File: src/rtl/mux_2to1.sv
// Parameterised 2-to-1 selector with a combinational output, a registered copy,
// and a saturating counter of sampled select transitions for debug visibility.
module mux_2to1 #(
   parameter int WIDTH = 1,
   parameter int CNT_W = 8
) (
   input  logic             clk,
   input  logic             rst_n,
   input  logic             sel,
   input  logic [WIDTH-1:0] in0,
   input  logic [WIDTH-1:0] in1,
   output logic [WIDTH-1:0] mux_out,
   output logic [WIDTH-1:0] mux_out_q,
   output logic             sel_q,
   output logic [CNT_W-1:0] sel_toggles,
   output logic             inputs_differ
);

   // The conditional operator keeps an unknown select visible as X instead of defaulting to in0.
   assign mux_out       = sel ? in1 : in0;
   assign inputs_differ = |(in0 ^ in1);

   always_ff @(posedge clk or negedge rst_n) begin
      if (!rst_n) begin
         mux_out_q   <= '0;
         sel_q       <= 1'b0;
         sel_toggles <= '0;
      end else begin
         mux_out_q <= mux_out;
         sel_q     <= sel;
         if ((sel != sel_q) && (sel_toggles != {CNT_W{1'b1}}))
            sel_toggles <= sel_toggles + CNT_W'(1);
      end
   end

endmodule

File: config.mk
export PLATFORM = asap7
export DESIGN_NAME = mux_2to1
export DESIGN_NICKNAME = d
export VERILOG_FILES = /design/src/rtl/mux_2to1.sv
export SDC_FILE = /design/constraint.sdc
export NUM_CORES = 1
export LEC_CHECK = 0
export BUFFER_PORTS_ARGS = -buffer_cell BUFx2_ASAP7_75t_R
export CAP_MARGIN = 20
export CORE_AREA = 1 1 6 6.2
export CORNER = BC
export CTS_CLUSTER_SIZE = 30
export DETAILED_ROUTE_END_ITERATION = 10
export DIE_AREA = 0 0 7 7.2
export PLACE_DENSITY = 0.59
export REMOVE_ABC_BUFFERS = 1
export SYNTH_ARGS = -nofsm -noshare
export SYNTH_HDL_FRONTEND = slang
export SYNTH_SLANG_ARGS = --single-unit
File: constraint.sdc
# times in ps, capacitances in fF
create_clock -name clk -period 375 [get_ports clk]
set_clock_uncertainty 20 [all_clocks]
set_input_delay 75 -clock clk [delete_from_list [all_inputs] [get_ports clk]]
set_output_delay 75 -clock clk [all_outputs]
set_load 1 [all_outputs]
==> results of run 1 <==
[cells in the mapped netlist]
cell          n  area, um2
INVx1        12     0.5249
DFFASRHQNx1  10      3.791
XNOR2x2       3     0.4811
AND2x2        2     0.1750
AO21x1        2     0.1750
AOI21x1       2     0.2333
NOR3x1        2     0.3208
OA21x2        2     0.2041
OR4x1         2     0.2041
XOR2x2        2     0.3208
BUFx6f        1     0.1458
NAND2x1       1    0.08748
OA211x2       1     0.1166
OR2x6         1     0.1750
OR4x2         1     0.1166
OR5x1         1     0.1166
TIEHIx1       1    0.04374
XNOR2x1       1     0.1750
[registers in the layout, indices dropped and copies added (netlist names)]
name and cells:
sel_toggles 8, mux_out_q 1, sel_q 1
[kinds of logic after synthesis]
group	count (synthesis)
other cells	1
xor+xnor	6
buf+inv	13
simple gates	10
compound gates	7
flops	10
[placed cells by master (no fill, tap or decap), drive strengths merged]
master	netlist	routed
AND2	2	2
AO21	2	2
TIEHI	1	10
OR2	1	1
OR5	1	1
OA211	1	1
OA21	2	2
NAND2	1	1
INV	12	12
XNOR2	4	4
OR4	3	3
XOR2	2	2
AOI21	2	2
DFFASRHQN	10	10
BUF	1	20
NOR3	2	2
[worst max-delay path by stage]
stage              end  slack [ps]  cells after the start
2_1_floorplan  mux_out         175                      2
3_3_place_gp   mux_out         142                      4
3_5_place_dp   mux_out         141                      4
4_1_cts        mux_out         141                      4
5_1_grt        mux_out         139                      4
6_report       mux_out         141                      4
[critical path, stage by stage]
cell    delay [ps]
BUFx2           16
AND2x2          16
AO21x1          17
BUFx2           15
[area by class of cell]
class                      instances  area (um2)
timing repair buffer              16       1.166
tie                               10      0.4374
fill                             135       13.88
multi-input combinational         23       2.901
tap                               36       1.050
inverter                          12      0.5249
clock buffer                       4      0.3937
sequential                        10       3.791
[through the flow]
step / worst slack, ps / instance area, um2 / utilization (%)
3_3_place_gp: 142.0 / 9.871 / 40.88
5_1_grt: 138.8 / 10.26 / 42.51
3_5_place_dp: 141.1 / 9.871 / 40.88
2_1_floorplan: 175.4 / 7.655 / -
4_1_cts: 140.9 / 10.26 / 42.51
6_report: 141.1 / 10.26 / 42.51
[power by group through the flow]
stage	combinational (mW)	clock, mW	sequential (mW)
floorplan	0.0478	0	0.0814
global placement	0.0703	0	0.0837
detailed placement	0.0705	0	0.0844
CTS	0.0708	0.0368	0.0833
global route	0.0733	0.0382	0.0848
finish	0.0697	0.0364	0.0828
[per-layer routing]
metal	share of wire, %	global-route usage, %	vias up
M7	0	0	-
M6	0	0	0
M5	4.3	2.153	0
M4	8.7	1.803	10
M3	50	6.358	21
M2	36	5.708	259
M1	-	-	190
==> flow_metrics.env, run 1 <==
export IMPL_p_total_mw=0.1889
export IMPL_ant_nets=0
export IMPL_dp_cells=107
export IMPL_synthAdderAreaFrac_pct=0
export IMPL_hold_viol=0
export IMPL_die_x_um=7
export IMPL_fmax_mhz=4276
export IMPL_die_area_um2=50.40
export IMPL_synth_seq_cells=10
export IMPL_cts_inserted_buffers=3
export IMPL_grt_max_degree=11
export IMPL_ff2ff_setup_slack_ps=192
export IMPL_cp_max_fo=5
export IMPL_timing_slew_headroom_pct=84.76
export IMPL_h_tree_depth=1
export IMPL_grt_pass1_wl_um=201
export IMPL_cts_root_buffer="BUFx2"
export IMPL_area_delta_synth_final_pct=38.58
export IMPL_dr_wl_m4_um=10
export IMPL_wl_per_cell_um=1.036
export IMPL_postCtsSetupBuffers=0
export IMPL_globalRouteOverflowTotal=0
export IMPL_crit_path_start="sel"
export IMPL_r2r_end="sel_toggles[5]"
export IMPL_period_needed_ps=233.9
export IMPL_routabilityCongestion=0.5559
export IMPL_p_int_mw=0.1263
export IMPL_core_area_um2=24.14
export IMPL_antenna_cells=0
export IMPL_dp_final_hpwl_um=99.20
export IMPL_io_pin_count=17
export IMPL_drive_above_1_share_pct=42.67
export IMPL_maxCapViolCount=0
export IMPL_wl_um=115
export IMPL_cts_tree="done"
export IMPL_synth_avg_cell_area_um2=0.1576
export IMPL_m2_length_um=41
export IMPL_postSynthCellCount=47
export IMPL_p_sw_share_pct=33.16
export IMPL_p_clk_share_pct=19.3
export IMPL_netlist_area_um2=7.407
export IMPL_fin_nets=81
export IMPL_worstMarginPinSlew_ps=48.76
export IMPL_crit_type="primary input to output pin"
export IMPL_ys_warn_count=1
export IMPL_power_density_nw_per_um2=18410
export IMPL_row_count=18
export IMPL_pwr_share_comb_pct=36.9
export IMPL_r2r_start="sel_toggles[2]"
export IMPL_grt_total_usage_pct=3.235
export IMPL_hold_start="sel_toggles[2]"
export IMPL_drtPass1Iterations=3
export IMPL_critPathRequiredTime_ps=280
export IMPL_synth_comb_area_leader="simple AND/OR/NAND/NOR gates"
export IMPL_synth_compound_area_share_pct=9.843
export IMPL_arrival_ps=139
export IMPL_cts_resized_gates=0
export IMPL_yosysSeqAreaShare_pct=51.18
export IMPL_rsz0062_at_grt="no"
export IMPL_hold_ws_ps=24.17
export IMPL_grt_pass1_vias=509
export IMPL_cts_sinks=10
export IMPL_clkSlewWorstSetupHoldPaths_ps=14
export IMPL_start_util_pct=30.68
export IMPL_pwr_share_seq_pct=43.8
export IMPL_setup_viol=0
export IMPL_finalSetupTns_ps=0
export IMPL_layout_cells_non_filler=111
export IMPL_synth_cell_types=18
export IMPL_vias=480
export IMPL_whs_path_depth=1
export IMPL_synth_xor_area_share_pct=13.19
export IMPL_p_switching_mw=0.06265
export IMPL_synth_simple_area_share_pct=16.14
export IMPL_clk_latency_ps=29
export IMPL_drcViolationCount=0
export IMPL_endpoint_kind="output pin"
export IMPL_cts_max_path_buffers=2
export IMPL_slew_violations=0
export IMPL_routed_via_density=4.324
export IMPL_io_buffers=16
export IMPL_vdd_drop_max_uv=3899
export IMPL_crit_path_start_kind="primary input"
export IMPL_fp_dieH_um=7.200
export IMPL_r2r_worst_path_cells=4
export IMPL_wl_m3_um=58
export IMPL_period_share_pct=62.37
export IMPL_p_leak_nw=4.682
export IMPL_hold_class="flop to flop"
export IMPL_outcome="finished, final reports clean"
export IMPL_cts_hold_buf=0
export IMPL_hold_end="sel_toggles[2]"
export IMPL_drt_iter0_drc=5
Power figures use the tool's default switching activity.
==> run 2, diff against run 1 <==
- PLACE_DENSITY: 0.59 -> 0.6
- clock period: 375 -> 210 ps (I/O delays scaled with it)
==> run 2 against run 1 <==
Clock-buffer cell count did not move. Wire length is 7.0% higher. Final cell count up 3.6%. Power grew 86%. Largest cell class unchanged. Largest power group is now combinational cells.
==> flow_metrics.env, run 2 (synthesized netlist as in run 1, its figures left out) <==
export IMPL_cts_sinks=10
export IMPL_dr_wl_m4_um=11
export IMPL_antenna_cells=0
export IMPL_arrival_ps=177
export IMPL_ff2ff_setup_slack_ps=29
export IMPL_final_cell_mix="BUFx2, INVx1, DFFASRHQNx1, TIEHIx1, XNOR2x2"
export IMPL_hold_viol=0
export IMPL_p_total_mw=0.3511
export IMPL_wl_m3_um=57
export IMPL_timing_slew_headroom_pct=87.36
export IMPL_cp_max_fo=5
export IMPL_top_usage_layer="M2"
export IMPL_r2r_start="sel_toggles[1]"
export IMPL_row_count=18
export IMPL_io_pin_count=17
export IMPL_routed_via_density=4.513
export IMPL_critPathRequiredTime_ps=206
export IMPL_postCtsSetupBuffers=0
export IMPL_drtPass1Iterations=2
export IMPL_fillers=127
export IMPL_h_tree_depth=1
export IMPL_crit_path_start="sel_toggles[1]"
export IMPL_grt_pass1_wl_um=219
export IMPL_drive_above_1_share_pct=45.57
export IMPL_m2_length_um=47
export IMPL_grt_max_degree=11
export IMPL_fp_dieH_um=7.200
export IMPL_r2r_worst_path_cells=4
export IMPL_cts_resized_gates=0
export IMPL_crit_slowest_cell="DFFASRHQNx1"
export IMPL_core_area_um2=24.14
export IMPL_grt_total_usage_pct=3.526
export IMPL_crit_type="flop to flop"
export IMPL_dp_cells=109
export IMPL_outcome="finished, final reports clean"
export IMPL_period_needed_ps=180.7
export IMPL_cts_tree="done"
export IMPL_power_density_nw_per_um2=33170
export IMPL_setup_viol=0
export IMPL_die_x_um=7
export IMPL_slew_violations=0
export IMPL_crit_path_end="sel_toggles[5]"
export IMPL_dp_final_hpwl_um=104.6
export IMPL_fmax_mhz=5535
export IMPL_io_buffers=16
export IMPL_cts_inserted_buffers=3
export IMPL_placed_area_um2=10.05
export IMPL_rsz0062_at_grt="no"
export IMPL_vias=519
export IMPL_worstMarginPinSlew_ps=40.45
export IMPL_use_m3_pct=6.551
export IMPL_p_leak_nw=4.897
export IMPL_fin_nets=85
export IMPL_vdd_drop_max_uv=8311
export IMPL_use_m2_pct=6.978
export IMPL_largestRegisters="sel_toggles (8), mux_out_q (1), sel_q (1)"
export IMPL_m4_usage_pct=1.721
export IMPL_fin_area_um2=10.59
export IMPL_final_common_cell="BUFx2"
export IMPL_largest_register="sel_toggles"
export IMPL_wl_um=123
export IMPL_cts_max_path_buffers=2
export IMPL_fin_util_pct=43.84
export IMPL_wl_per_cell_um=1.070
export IMPL_die_area_um2=50.40
export IMPL_largest_reg_flops=8
export IMPL_hold_class="primary input to asynchronous set/reset pin"
export IMPL_clkSlewWorstSetupHoldPaths_ps=15
export IMPL_grt_pass1_vias=516
export IMPL_maxCapViolCount=0
export IMPL_routabilityCongestion=0.5039
export IMPL_cts_root_buffer="BUFx2"
export IMPL_crit_path_start_kind="flop"
export IMPL_area_delta_synth_final_pct=42.91
export IMPL_r2r_end="sel_toggles[5]"
export IMPL_drt_iter0_drc=23
export IMPL_slowest_delay_ps=51
export IMPL_period_share_pct=86.04
export IMPL_ant_nets=0
export IMPL_endpoint_kind="flop"
export IMPL_drcViolationCount=0
export IMPL_globalRouteOverflowTotal=0
export IMPL_crit_chain="OR4x1, OR2x6, NOR3x1, XNOR2x2"
export IMPL_layout_cells_non_filler=115
export IMPL_finalSetupTns_ps=0
export IMPL_start_util_pct=30.68
export IMPL_clk_latency_ps=29
[run 2: cell type report]
| class | count | area [um2] | share of cell area, % |
|---|---|---|---|
| flip-flops and latches | 10 | 3.791 | 35.81 |
| multi-input cells | 23 | 2.901 | 27.41 |
| repair buffers | 20 | 1.487 | 14.05 |
| well taps | 36 | 1.050 | 9.917 |
| inverters | 12 | 0.5249 | 4.959 |
| tie cells | 10 | 0.4374 | 4.132 |
| clock buffers | 4 | 0.3937 | 3.719 |
[run 2: per-stage QoR]
step	setup slack, ps	hold slack (ps)
after floorplan	34.40	5.097
after global placement	30.82	24.95
after detailed placement	27.97	25.32
after CTS	29.34	2.310
after global routing	24.57	2.161
final	29.32	2.567
[run 2: how the worst min path moves through the flow]
stage / cells after the start / slack, ps / end
after floorplan: 0 / 5 / mux_out_q
after global placement: 1 / 25 / sel_toggles[0]
after detailed placement: 1 / 25 / sel_toggles[0]
after CTS: 2 / 2 / mux_out_q
after global routing: 2 / 2 / mux_out_q
final: 2 / 3 / mux_out_q
[run 2: routing by layer]
layer  vias up  part of all wire, %
M1         198                    -
M2         280                   38
M3          32                   46
M4           9                  8.9
M5           0                  4.9
M6           0                    0
M7           -                    0
[run 2: repair_timing]
item | CTS | global route
endpoints found under the setup margin | 0 | 0
hold buffers | 2 | 0
endpoints found under the hold margin | 11 | 0
[run 2: worst max-delay path: cells and delay by family, from the launching register on]
family | cells | cell delay (ps)
flip-flops | 1 | 51
AND/OR/NAND/NOR | 3 | 71
XOR/XNOR | 1 | 24
[run 2: power by group]
part           internal, mW  leakage, nW  total [mW]  switching [mW]
registers             0.110         1.18       0.138          0.0281
clock network        0.0404        0.283      0.0661          0.0257
logic                0.0849         3.43       0.147          0.0623
==> run 3, diff against run 2 <==
- PLACE_DENSITY: 0.6 -> 0.59
- clock period: 210 -> 180 ps (I/O delays scaled with it)
==> run 3 against run 2 <==
Fmax grew 5.8%. Critical path type unchanged. Clock power shrank 26%. Critical path depth is the same. Core utilization grew 1.0 points. Clock-buffer cell count shrank 1.
==> flow_metrics.env, run 3 (synthesized netlist as in run 1, its figures left out) <==
export IMPL_timing_slew_headroom_pct=89.41
export IMPL_hold_class="primary input to flop"
export IMPL_vias=509
export IMPL_finalSetupTns_ps=0
export IMPL_endpoint_kind="flop"
export IMPL_die_area_um2=50.40
export IMPL_crit_type="flop to flop"
export IMPL_area_delta_synth_final_pct=46.25
export IMPL_crit_chain="XOR2x2, OR2x6, NOR3x1, XNOR2x2"
export IMPL_fin_nets=90
export IMPL_cts_sinks=10
export IMPL_drt_iter0_drc=6
export IMPL_crit_buf_inv=0
export IMPL_p_leak_nw=5.044
export IMPL_cts_inserted_buffers=3
export IMPL_io_pin_count=17
export IMPL_cp_depth=4
export IMPL_period_needed_ps=170.7
export IMPL_grt_pass1_vias=536
export IMPL_io_buffers=16
export IMPL_start_util_pct=30.68
export IMPL_period_share_pct=94.84
export IMPL_fmax_mhz=5858
export IMPL_grt_total_usage_pct=3.554
export IMPL_cp_max_fo=5
export IMPL_layout_cells_non_filler=119
export IMPL_power_density_nw_per_um2=37440
export IMPL_setup_viol=0
export IMPL_row_count=18
export IMPL_final_common_cell="BUFx2"
export IMPL_vdd_drop_max_uv=8302
export IMPL_largest_register="sel_toggles"
export IMPL_crit_path_start_kind="flop"
export IMPL_dp_final_hpwl_um=104.2
export IMPL_clk_latency_ps=28
export IMPL_critPathRequiredTime_ps=176
export IMPL_core_area_um2=24.14
export IMPL_dp_cells=113
export IMPL_cts_max_path_buffers=2
export IMPL_fp_dieH_um=7.200
export IMPL_cts_tree="done"
export IMPL_routed_via_density=4.277
export IMPL_drive_above_1_share_pct=48.19
export IMPL_slowest_delay_ps=49
export IMPL_ant_nets=0
export IMPL_worstMarginPinSlew_ps=33.88
export IMPL_grt_pass1_wl_um=221
export IMPL_crit_slowest_cell="DFFASRHQNx1"
export IMPL_h_tree_depth=1
export IMPL_fin_util_pct=44.87
export IMPL_outcome="finished, final reports clean"
export IMPL_final_cell_mix="BUFx2, INVx1, DFFASRHQNx1, TIEHIx1, BUFx3"
export IMPL_largestRegisters="sel_toggles (8), mux_out_q (1), sel_q (1)"
export IMPL_globalRouteOverflowTotal=0
export IMPL_whs_path_depth=2
export IMPL_clkSlewWorstSetupHoldPaths_ps=13
export IMPL_slew_violations=0
export IMPL_cp_top_family="XOR/XNOR gates"
export IMPL_routabilityCongestion=0.5075
export IMPL_arrival_ps=167
export IMPL_drtPass1Iterations=2
export IMPL_largest_reg_flops=8
export IMPL_hold_viol=0
export IMPL_wl_um=124
export IMPL_maxCapViolCount=0
export IMPL_wl_per_cell_um=1.042
export IMPL_hold_ws_ps=2.877
export IMPL_antenna_cells=0
export IMPL_grt_max_degree=11
export IMPL_drcViolationCount=0
export IMPL_rsz0062_at_grt="no"
export IMPL_die_x_um=7
export IMPL_cts_root_buffer="BUFx2"
export IMPL_r2r_worst_path_cells=4
-- run 3: routing by layer --
metal  track usage, %  wire (um)  vias to the layer above
M1                  -          -                      208
M2              7.047         47                      262
M3              6.166         55                       27
M4              2.049         11                       12
M5              2.498         10                        0
M6                  0          0                        0
M7                  0          0                        -
-- run 3: worst paths after layout --
check                                 end           start  slack [ps]
max                        sel_toggles[5]           sel_q           9
min                                 sel_q             sel           3
max reg2reg                sel_toggles[5]           sel_q           9
min in group asynchronous       mux_out_q           rst_n           9
max in group asynchronous  sel_toggles[2]           rst_n         120
min reg2reg                sel_toggles[2]  sel_toggles[2]          30
-- run 3: worst reg2reg max path: cells and delay by family, from the launching register on --
kind	cells	stage delay, ps
flops	1	49
simple gates	2	34
xor+xnor	2	55
-- run 3: layout make-up --
cell class | count | area, um2
fillers | 138 | 13.31
flip-flops and latches | 10 | 3.791
multi-input cells | 23 | 2.901
repair buffers | 25 | 1.910
well taps | 36 | 1.050
inverters | 12 | 0.5249
tie cells | 10 | 0.4374
clock buffers | 3 | 0.2187
-- run 3: report_power, final --
group	switching [mW]	total (mW)	internal, mW
combinational	0.0903	0.209	0.118
sequential	0.0200	0.148	0.128
clock	0.0263	0.0487	0.0224
total	0.137	0.406	0.269
-- run 3: stage by stage --
step	cell area, um2	power (mW)	worst slack, ps
detailed placement	10.40	0.3593	5.563
global route	10.83	0.4221	4.209
floorplan	7.655	0.2692	4.404
finish	10.83	0.4056	9.291
global placement	10.40	0.3588	6.964
CTS	10.83	0.4088	8.817
-- run 3: what timing repair did --
action                    CTS  global route
resized for setup           0             0
hold endpoints to repair   11             0
hold buffers                3             0
setup buffers               0             0
